### config.mk
export PLATFORM = asap7
export DESIGN_NAME = vga_scan_ctrl
export DESIGN_NICKNAME = d
export VERILOG_FILES = /design/src/rtl/vga_scan_ctrl.sv
export SDC_FILE = /design/constraint.sdc
export NUM_CORES = 1
export LEC_CHECK = 0
export ABC_AREA = 1
export BUFFER_PORTS_ARGS = -buffer_cell BUFx2_ASAP7_75t_R
export CORE_MARGIN = 1
export CORE_UTILIZATION = 50
export CORNER = TC
export DETAILED_ROUTE_END_ITERATION = 8
export PLACE_DENSITY = 0.76
export SLEW_MARGIN = 20
export SYNTH_ARGS = -nofsm -noshare
export SYNTH_HDL_FRONTEND = slang
export SYNTH_SLANG_ARGS = --single-unit
### constraint.sdc
# times in ps, capacitances in fF
create_clock -name vga_clk -period 221 [get_ports vga_clk]
set_input_delay 11.05 -clock vga_clk [delete_from_list [all_inputs] [get_ports vga_clk]]
set_output_delay 11.05 -clock vga_clk [all_outputs]
set_load 1 [all_outputs]
### src/rtl/vga_scan_ctrl.sv
// ============================================================================
// Module      : vga_scan_ctrl
// Description : 640x480@60 Hz raster timing generator and pixel sink.
//               Generates request coordinates for the renderer, takes the
//               renderer's pixel back PIX_LATENCY clocks later, and drives
//               sync/RGB pins with sync delayed to stay aligned with RGB.
//               Optional macro VGA_TEST_PATTERN_EN replaces pix_data with
//               eight 80-pixel vertical colour bars.
// Revision    : 1.0 - initial release
// ============================================================================
`default_nettype none

module vga_scan_ctrl #(
  parameter int H_VISIBLE   = 640,
  parameter int H_FRONT     = 16,
  parameter int H_SYNC      = 96,
  parameter int H_BACK      = 48,
  parameter int V_VISIBLE   = 480,
  parameter int V_FRONT     = 10,
  parameter int V_SYNC      = 2,
  parameter int V_BACK      = 33,
  parameter int PIX_LATENCY = 1
) (
  input  logic        vga_clk,
  input  logic        rst_sys_n,
  input  logic [11:0] pix_data,
  output logic [9:0]  x,
  output logic [8:0]  y,
  output logic        req_active,
  output logic        hsync,
  output logic        vsync,
  output logic [3:0]  vga_r,
  output logic [3:0]  vga_g,
  output logic [3:0]  vga_b,
  output logic        frame_tick,
  output logic        line_tick
);

  // Counter limits and sync windows, sized to the counter widths
  localparam logic [9:0] c_h_last     = 10'(H_VISIBLE + H_FRONT + H_SYNC + H_BACK - 1);
  localparam logic [9:0] c_v_last     = 10'(V_VISIBLE + V_FRONT + V_SYNC + V_BACK - 1);
  localparam logic [9:0] c_h_vis      = 10'(H_VISIBLE);
  localparam logic [9:0] c_v_vis      = 10'(V_VISIBLE);
  localparam logic [9:0] c_hs_start   = 10'(H_VISIBLE + H_FRONT);
  localparam logic [9:0] c_hs_end     = 10'(H_VISIBLE + H_FRONT + H_SYNC - 1);
  localparam logic [9:0] c_vs_start   = 10'(V_VISIBLE + V_FRONT);
  localparam logic [9:0] c_vs_end     = 10'(V_VISIBLE + V_FRONT + V_SYNC - 1);

  // Pipeline word: {[bar index,] de, hs_n, vs_n}
`ifdef VGA_TEST_PATTERN_EN
  localparam int c_pw = 6;
`else
  localparam int c_pw = 3;
`endif
  localparam logic [c_pw-1:0] c_pipe_idle = c_pw'(3'b011);

  // The latency range is a build-time property, so reject it at elaboration
  if (PIX_LATENCY < 1 || PIX_LATENCY > 4) begin : g_bad_latency
    $fatal(1, "vga_scan_ctrl: PIX_LATENCY must be in 1..4");
  end

  logic              r_started;
  logic [9:0]        r_h_req;
  logic [9:0]        r_v_req;
  logic [c_pw-1:0]   r_pipe [PIX_LATENCY];
  logic              r_hsync;
  logic              r_vsync;
  logic [11:0]       r_rgb;

  logic              w_de;
  logic              w_hs_n;
  logic              w_vs_n;
  logic [c_pw-1:0]   w_pipe_in;
  logic [c_pw-1:0]   w_last;
  logic [11:0]       w_pix_sel;

  // Counters hold at 0 for one clock after reset release so the first
  // post-reset clock presents (0,0) with line_tick asserted
  always_ff @(posedge vga_clk or negedge rst_sys_n) begin
    if (!rst_sys_n) begin
      r_started <= 1'b0;
      r_h_req   <= '0;
      r_v_req   <= '0;
    end else if (!r_started) begin
      r_started <= 1'b1;
    end else if (r_h_req == c_h_last) begin
      r_h_req <= '0;
      r_v_req <= (r_v_req == c_v_last) ? '0 : r_v_req + 10'd1;
    end else begin
      r_h_req <= r_h_req + 10'd1;
    end
  end

  assign req_active = (r_h_req < c_h_vis) && (r_v_req < c_v_vis);
  assign x          = req_active ? r_h_req : '0;
  assign y          = req_active ? r_v_req[8:0] : '0;
  assign line_tick  = r_started && (r_h_req == '0);
  assign frame_tick = r_started && (r_h_req == '0) && (r_v_req == c_v_vis);

  // Display-side attributes of the pixel being requested right now
  assign w_de   = r_started && req_active;
  assign w_hs_n = !(r_started && (r_h_req >= c_hs_start) && (r_h_req <= c_hs_end));
  assign w_vs_n = !(r_started && (r_v_req >= c_vs_start) && (r_v_req <= c_vs_end));

`ifdef VGA_TEST_PATTERN_EN
  logic [9:0] w_bar_full;
  logic       w_unused;
  assign w_bar_full = r_h_req / 10'd80;
  assign w_pipe_in  = {w_bar_full[2:0], w_de, w_hs_n, w_vs_n};
  assign w_unused   = ^pix_data;
`else
  assign w_pipe_in  = {w_de, w_hs_n, w_vs_n};
`endif

  // Delay line matching the renderer's latency
  always_ff @(posedge vga_clk or negedge rst_sys_n) begin
    if (!rst_sys_n) begin
      for (int i = 0; i < PIX_LATENCY; i++) r_pipe[i] <= c_pipe_idle;
    end else begin
      r_pipe[0] <= w_pipe_in;
      for (int i = 1; i < PIX_LATENCY; i++) r_pipe[i] <= r_pipe[i-1];
    end
  end

  assign w_last = r_pipe[PIX_LATENCY-1];

`ifdef VGA_TEST_PATTERN_EN
  // Colour bar lookup from the delayed bar index
  always_comb begin
    w_pix_sel = 12'h000;
    case (w_last[5:3])
      3'd0:    w_pix_sel = 12'hFFF;
      3'd1:    w_pix_sel = 12'hFF0;
      3'd2:    w_pix_sel = 12'h0FF;
      3'd3:    w_pix_sel = 12'h0F0;
      3'd4:    w_pix_sel = 12'hF0F;
      3'd5:    w_pix_sel = 12'hF00;
      3'd6:    w_pix_sel = 12'h00F;
      default: w_pix_sel = 12'h000;
    endcase
  end
`else
  assign w_pix_sel = pix_data;
`endif

  // Pin registers: sync shares the RGB register stage; blanking forces black
  always_ff @(posedge vga_clk or negedge rst_sys_n) begin
    if (!rst_sys_n) begin
      r_hsync <= 1'b1;
      r_vsync <= 1'b1;
      r_rgb   <= 12'h000;
    end else begin
      r_hsync <= w_last[1];
      r_vsync <= w_last[0];
      r_rgb   <= w_last[2] ? w_pix_sel : 12'h000;
    end
  end

  assign hsync = r_hsync;
  assign vsync = r_vsync;
  assign vga_r = r_rgb[11:8];
  assign vga_g = r_rgb[7:4];
  assign vga_b = r_rgb[3:0];

endmodule

`default_nettype wire

==> results of run 1 <==
power by group:
| part | internal [mW] | switching [mW] | leakage (nW) | total, mW |
|---|---|---|---|---|
| Clock | 0.0294 | 0.0755 | 0.622 | 0.105 |
| Combinational | 0.152 | 0.128 | 40.4 | 0.281 |
| Sequential | 0.172 | 0.0184 | 6.13 | 0.190 |
critical path: stages (launching register included):
cell,delay (ps)
DFFASRHQNx1,72
INVx2,15
NAND2x1,13
OR3x1,33
OAI21x1,32
BUFx3,36
NOR2x2,11
BUFx2,20
layout make-up:
type	instances	area [µm²]
fill	296	16.1
clock inverter	3	0.248
tap	60	1.75
sequential	38	14.4
inverter	45	2.08
clock buffer	5	0.365
multi-input combinational	142	16.5
tie	39	1.71
timing repair buffer	155	13.3
cell families after synthesis:
group	Yosys count	share of synthesized area [%]
compound gates	14	4.53
xor+xnor	11	5.22
buf+inv	56	10.4
flops	38	42.3
other cells	1	0.128
simple gates	117	37.5
synthesized netlist by cell type (all sizes together):
library cell and number:
XNOR2 2, NAND3 7, NAND2 23, XOR2 9, AND3 11, OR3 5, TIEHI 1, OR2 3
AND2 8, OR5 1, NOR3 2, BUF 11, NOR2 54, OAI21 6, INV 45, AOI21 5
AO21 3, AND4 3, DFFASRHQN 38
routing by layer:
metal | share of wire, % | vias to the layer above
M7 | 0 | -
M6 | 0 | 0
M1 | - | 1036
M3 | 52 | 129
M5 | 2.9 | 0
M2 | 35 | 1424
M4 | 9.6 | 28
cells in the final DEF (no fill, tap or decap), drive strengths merged:
master / netlist / final
AND4: 3 / 3
AND3: 11 / 11
DFFASRHQN: 38 / 38
TIEHI: 1 / 39
NOR3: 2 / 2
AOI21: 5 / 5
OR5: 1 / 1
XNOR2: 2 / 2
OR2: 3 / 3
NAND3: 7 / 7
NAND2: 23 / 23
AO21: 3 / 3
BUF: 11 / 160
INV: 45 / 48
NOR2: 54 / 54
AND2: 8 / 8
OAI21: 6 / 6
XOR2: 9 / 9
OR3: 5 / 5
worst max path at each step:
stage                          start   end  slack, ps  depth (start not counted)
after global placement    r_v_req[6]  y[0]         -7                          7
final                     r_v_req[6]  y[2]        -79                          7
after floorplan           r_v_req[7]  x[7]        -14                          6
after CTS                 r_v_req[6]  y[2]        -77                          7
after detailed placement  r_v_req[6]  y[2]        -11                          7
after global routing      r_v_req[6]  y[2]        -88                          7
timing repair:
item	in CTS	in global routing
hold endpoints to repair	41	0
setup endpoints to repair	34	37
hold buffers	41	0
pin swaps	5	16
gates cloned	0	0
gates resized for setup	23	16
setup buffers	8	16
flip-flops by register name, summed over array words and instances (netlist names):
signal,flops
r_rgb,12
r_pipe,3
vsync,1
r_h_req,10
r_v_req,10
hsync,1
r_started,1
per-stage QoR:
stage	util, %	setup TNS [ps]	worst slack (ps)	total power, mW	std cells
after floorplan	-	-277	-14.1	0.350	275
after global placement	66.0	-110	-7.02	0.426	417
after detailed placement	66.0	-192	-10.7	0.428	417
after CTS	72.8	-1639	-77.4	0.551	472
after global routing	75.8	-2432	-88.4	0.594	487
final	75.8	-2140	-79.2	0.576	487
==> results.toml, run 1 <==
[worst_setup_path]
critical_path_class = "reg -> out"
cp_data_arrival_time_ps = 289
ff2ff_setup_slack_ps = -47
r2r_end = "r_v_req[4]"
crit_path_end_kind = "output port"
crit_path_max_fanout = 5
r2r_cells = 9
required_ps = 210
startpoint_type = "flip-flop"
r2r_start = "r_h_req[7]"

[power]
p_leak_nw = 47.1
irDropWorstVdd_mv = 4.92
power_density_mw_per_mm2 = 11400

[floorplan]
die_x_um = 10.3
io_pins = 50
fp.coreArea_um2 = 66.5
start_util_pct = 51.3
die_h_um = 10.3
die_area_um2 = 105
row_count = 30

[placed_design]
globalplace.congestion = 0.503
dpl_cell_area_um2 = 43.9
portBuffers = 49
dp_hpwl_um = 473

[logic_synthesis]
postSynthAreaPerCell_um2 = 0.144
yosysTopAreaCell = "DFFASRHQNx1"
yosys_register_bits = 38
synth_warnings = 1
synth_area_leaders = "DFFASRHQNx1 (42%), NOR2x2 (11%), NOR2x1 (7.4%)"
syn-cell-area_um2 = 34.1
synth.top_cell.area_share_pct = 42.3
synth_cell_types = 29
ys_seq_area_share_pct = 42.3
synth_cells = 237

[clock_tree]
clock_path_buffers = 2
cts_inserted_buffers = 5
cts_tree = "done"
cts.clk_slew.worst_paths_ps = 39
clk_latency_ps = 56
clock-root-buffer = "BUFx2"
htreeDepth = 2
cts.sinks = 38

[global_routing]
gr-total-overflow = 0
grt_use_m3_pct = 17.1
grt_pass1_vias = 2467
m2_usage_pct = 17.9
grt.total_usage_pct = 8.20
grt_max_degree = 26
busiest_layer = "M2"
grt_first_pass_wirelength_um = 1080
use_m4_pct = 2.83

[sta]
worst_pin_slew_ps = 113
finalSetupViolations = 37
clock.fmax_mhz = 3330
slew_viol_final = 0
post-route-min-period_ps = 300
slew_headroom_pct = 64.6
hold_slack_ps = 13.2
report.final.hold_viol_count = 0
fin_ws_ps = -79.2
clock_skew_ps = 6.25
period_share_pct = 136
rsz0062_at_grt = "true"

[drt]
drc_errors = 0
routed-wl-m3_um = 376
avgViaCountPerCell = 5.37
wire_per_inst_um = 1.48
dr.first_iter.drc_count = 21
ant_nets = 0
routedLengthm2_um = 252
drtPass1Iterations = 3
vias = 2617
wl_m4_um = 69
wl_um = 719

[hold_path]
hold_start = "pix_data[0]"
hp-class = "in -> reg"
holdPathEnd = "r_rgb[0]"
holdPathStages = 6

[outcome]
violations = "negative setup slack"
outcome = "finished with violations"

[final_layout]
num-nets-final = 440
stdcell_area_um2 = 50.4
drive_gt1_share_pct = 52.9
diodes = 0
syn2layout_area_growth_pct = 47.8

[job]
cap_violations = 0
Power figures use the tool's default switching activity.
==> inputs of run 2 (changes only) <==
--- a/config.mk
+++ b/config.mk
@@ -7,11 +7,12 @@
 export LEC_CHECK = 0
 export ABC_AREA = 1
 export BUFFER_PORTS_ARGS = -buffer_cell BUFx2_ASAP7_75t_R
+export CAP_MARGIN = 20
 export CORE_MARGIN = 1
 export CORE_UTILIZATION = 50
 export CORNER = TC
 export DETAILED_ROUTE_END_ITERATION = 8
-export PLACE_DENSITY = 0.76
+export PLACE_DENSITY = 0.77
 export SLEW_MARGIN = 20
 export SYNTH_ARGS = -nofsm -noshare
 export SYNTH_HDL_FRONTEND = slang
==> run 2 against run 1 <==
The run still ends with negative setup slack unresolved. Routed wire length decreased by 4.3%. Utilization decreased by 1.4 points. Combinational power is essentially flat. Sequential power about the same. Sequential cell count unchanged. Total power fell by 0.88%. Clock power hardly changed. Critical path depth unchanged. Non-clock buffer count is 13 lower.
==> results.toml, run 2 (synthesis gave the netlist of run 1 again) <==
[floorplan]
die_h_um = 10.3
die_area_um2 = 105
io_pins = 50
die_x_um = 10.3
fp.coreArea_um2 = 66.5
start_util_pct = 51.3
row_count = 30

[worst_setup_path]
crit_path_max_fanout = 7
cp_data_arrival_time_ps = 289
required_ps = 210
crit_path_end_kind = "output port"
critical_path_class = "reg -> out"
startpoint_type = "flip-flop"

[sta]
post-route-min-period_ps = 300
slew_viol_final = 0
clock.fmax_mhz = 3330
clock_skew_ps = 5.36
report.final.hold_viol_count = 0
rsz0062_at_grt = "true"
fin_ws_ps = -78.9
slew_headroom_pct = 68.3
period_share_pct = 136
hold_slack_ps = 11.3
finalSetupViolations = 35
worst_pin_slew_ps = 102

[final_layout]
fin_cells = 474
final_common_cell = "BUFx2"
syn2layout_area_growth_pct = 45.2
largest_reg_flops = 12
reg_top3 = "r_rgb: 12 flops, r_h_req: 10 flops, r_v_req: 10 flops"
num-nets-final = 427
diodes = 0
utilization_pct = 74.4
final_cell_mix = "BUFx2 (73), BUFx3 (63), TIEHIx1 (39), DFFASRHQNx1 (38), INVx1 (37)"
regMostFlops = "r_rgb"
drive_gt1_share_pct = 52.4

[power]
power_density_mw_per_mm2 = 11500
p_leak_nw = 44.7
finalPower_mw = 0.571
irDropWorstVdd_mv = 4.38

[global_routing]
grt_max_degree = 23
gr-total-overflow = 0
grt_pass1_vias = 2520
grt_first_pass_wirelength_um = 1100
grt.total_usage_pct = 8.40

[drt]
dr.first_iter.drc_count = 42
ant_nets = 0
wire_per_inst_um = 1.45
drc_errors = 0
vias = 2575
avgViaCountPerCell = 5.43
wl_um = 688
drtPass1Iterations = 2

[placed_design]
dp.cells = 413
globalplace.congestion = 0.516
dp_hpwl_um = 502
portBuffers = 49

[outcome]
outcome = "finished with violations"
violations = "negative setup slack"

[clock_tree]
cts_tree = "done"
cts_inserted_buffers = 5
cts.clk_slew.worst_paths_ps = 37
htreeDepth = 2
clock_path_buffers = 2
clk_latency_ps = 54
cts.sinks = 38
clock-root-buffer = "BUFx2"

[hold_path]
hp-class = "in -> async"

[job]
cap_violations = 0
[run 2: cell types whose count changed in the layout (fill, tap and decap cells not counted)]
| cell | delta |
|---|---|
| AND2x2 | +1 |
| BUFx2 | -3 |
| INVx1 | -1 |
| AND2x4 | -1 |
| INVx2 | +2 |
| BUFx3 | -10 |
| NOR2x2 | +2 |
| NAND3x2 | +1 |
| NOR2x1 | -2 |
| NAND3x1 | -1 |
| INVx3 | -1 |
[run 2: routing by layer]
metal / up-vias / wire (µm) / global-route usage [%]
M7: - / 0 / 0
M6: 0 / 0 / 0
M5: 0 / 26 / 2.20
M4: 28 / 71 / 2.87
M3: 150 / 365 / 19.1
M2: 1387 / 223 / 16.4
M1: 1010 / - / -
[run 2: what timing repair did]
item	in CTS	in global routing
setup buffers	8	4
endpoints found under the hold margin	38	0
setup endpoints to repair	32	38
hold buffers	41	0
gates resized for setup	29	9
pin swaps	4	9
[run 2: where the power goes]
group / leakage (nW) / internal, mW / switching [mW]
sequential: 6.13 / 0.172 / 0.0162
clock: 0.622 / 0.0294 / 0.0723
combinational: 37.9 / 0.148 / 0.132
[run 2: area by class of cell]
cell class | count | area, µm²
clock inverter | 3 | 0.248
fill | 302 | 17.0
sequential | 38 | 14.4
inverter | 45 | 2.08
tap | 60 | 1.75
clock buffer | 5 | 0.365
timing repair buffer | 142 | 12.2
multi-input combinational | 142 | 16.7
tie | 39 | 1.71
[run 2: worst paths after layout]
check	start	end	slack [ps]	cells after the start
worst min-delay path	rst_sys_n	r_v_req[2]	11	5
max in group asynchronous	rst_sys_n	r_pipe[2]	161	5
worst max-delay path	r_v_req[7]	x[3]	-79	7
worst max register to register	r_h_req[9]	r_v_req[7]	-35	8
worst min register to register	r_pipe[1]	hsync	44	1
min in group vga_clk	pix_data[0]	r_rgb[0]	13	6
[run 2: worst max-delay path, stage by stage (launching register included)]
cell and delay [ps]:
DFFASRHQNx1 69, INVx1 18, NAND2x1 13, OR3x1 34, OAI21x1 31, BUFx6f 36, NOR2x2 12, BUFx3 19
[run 2: through the flow]
stage	cell area (µm²)	setup WS, ps	setup TNS [ps]
finish	49.5	-78.9	-1907
global route	49.5	-89.0	-2227
CTS	48.6	-78.7	-1744
detailed placement	43.7	-12.0	-204
global placement	43.7	-9.09	-130
floorplan	35.9	-14.1	-277
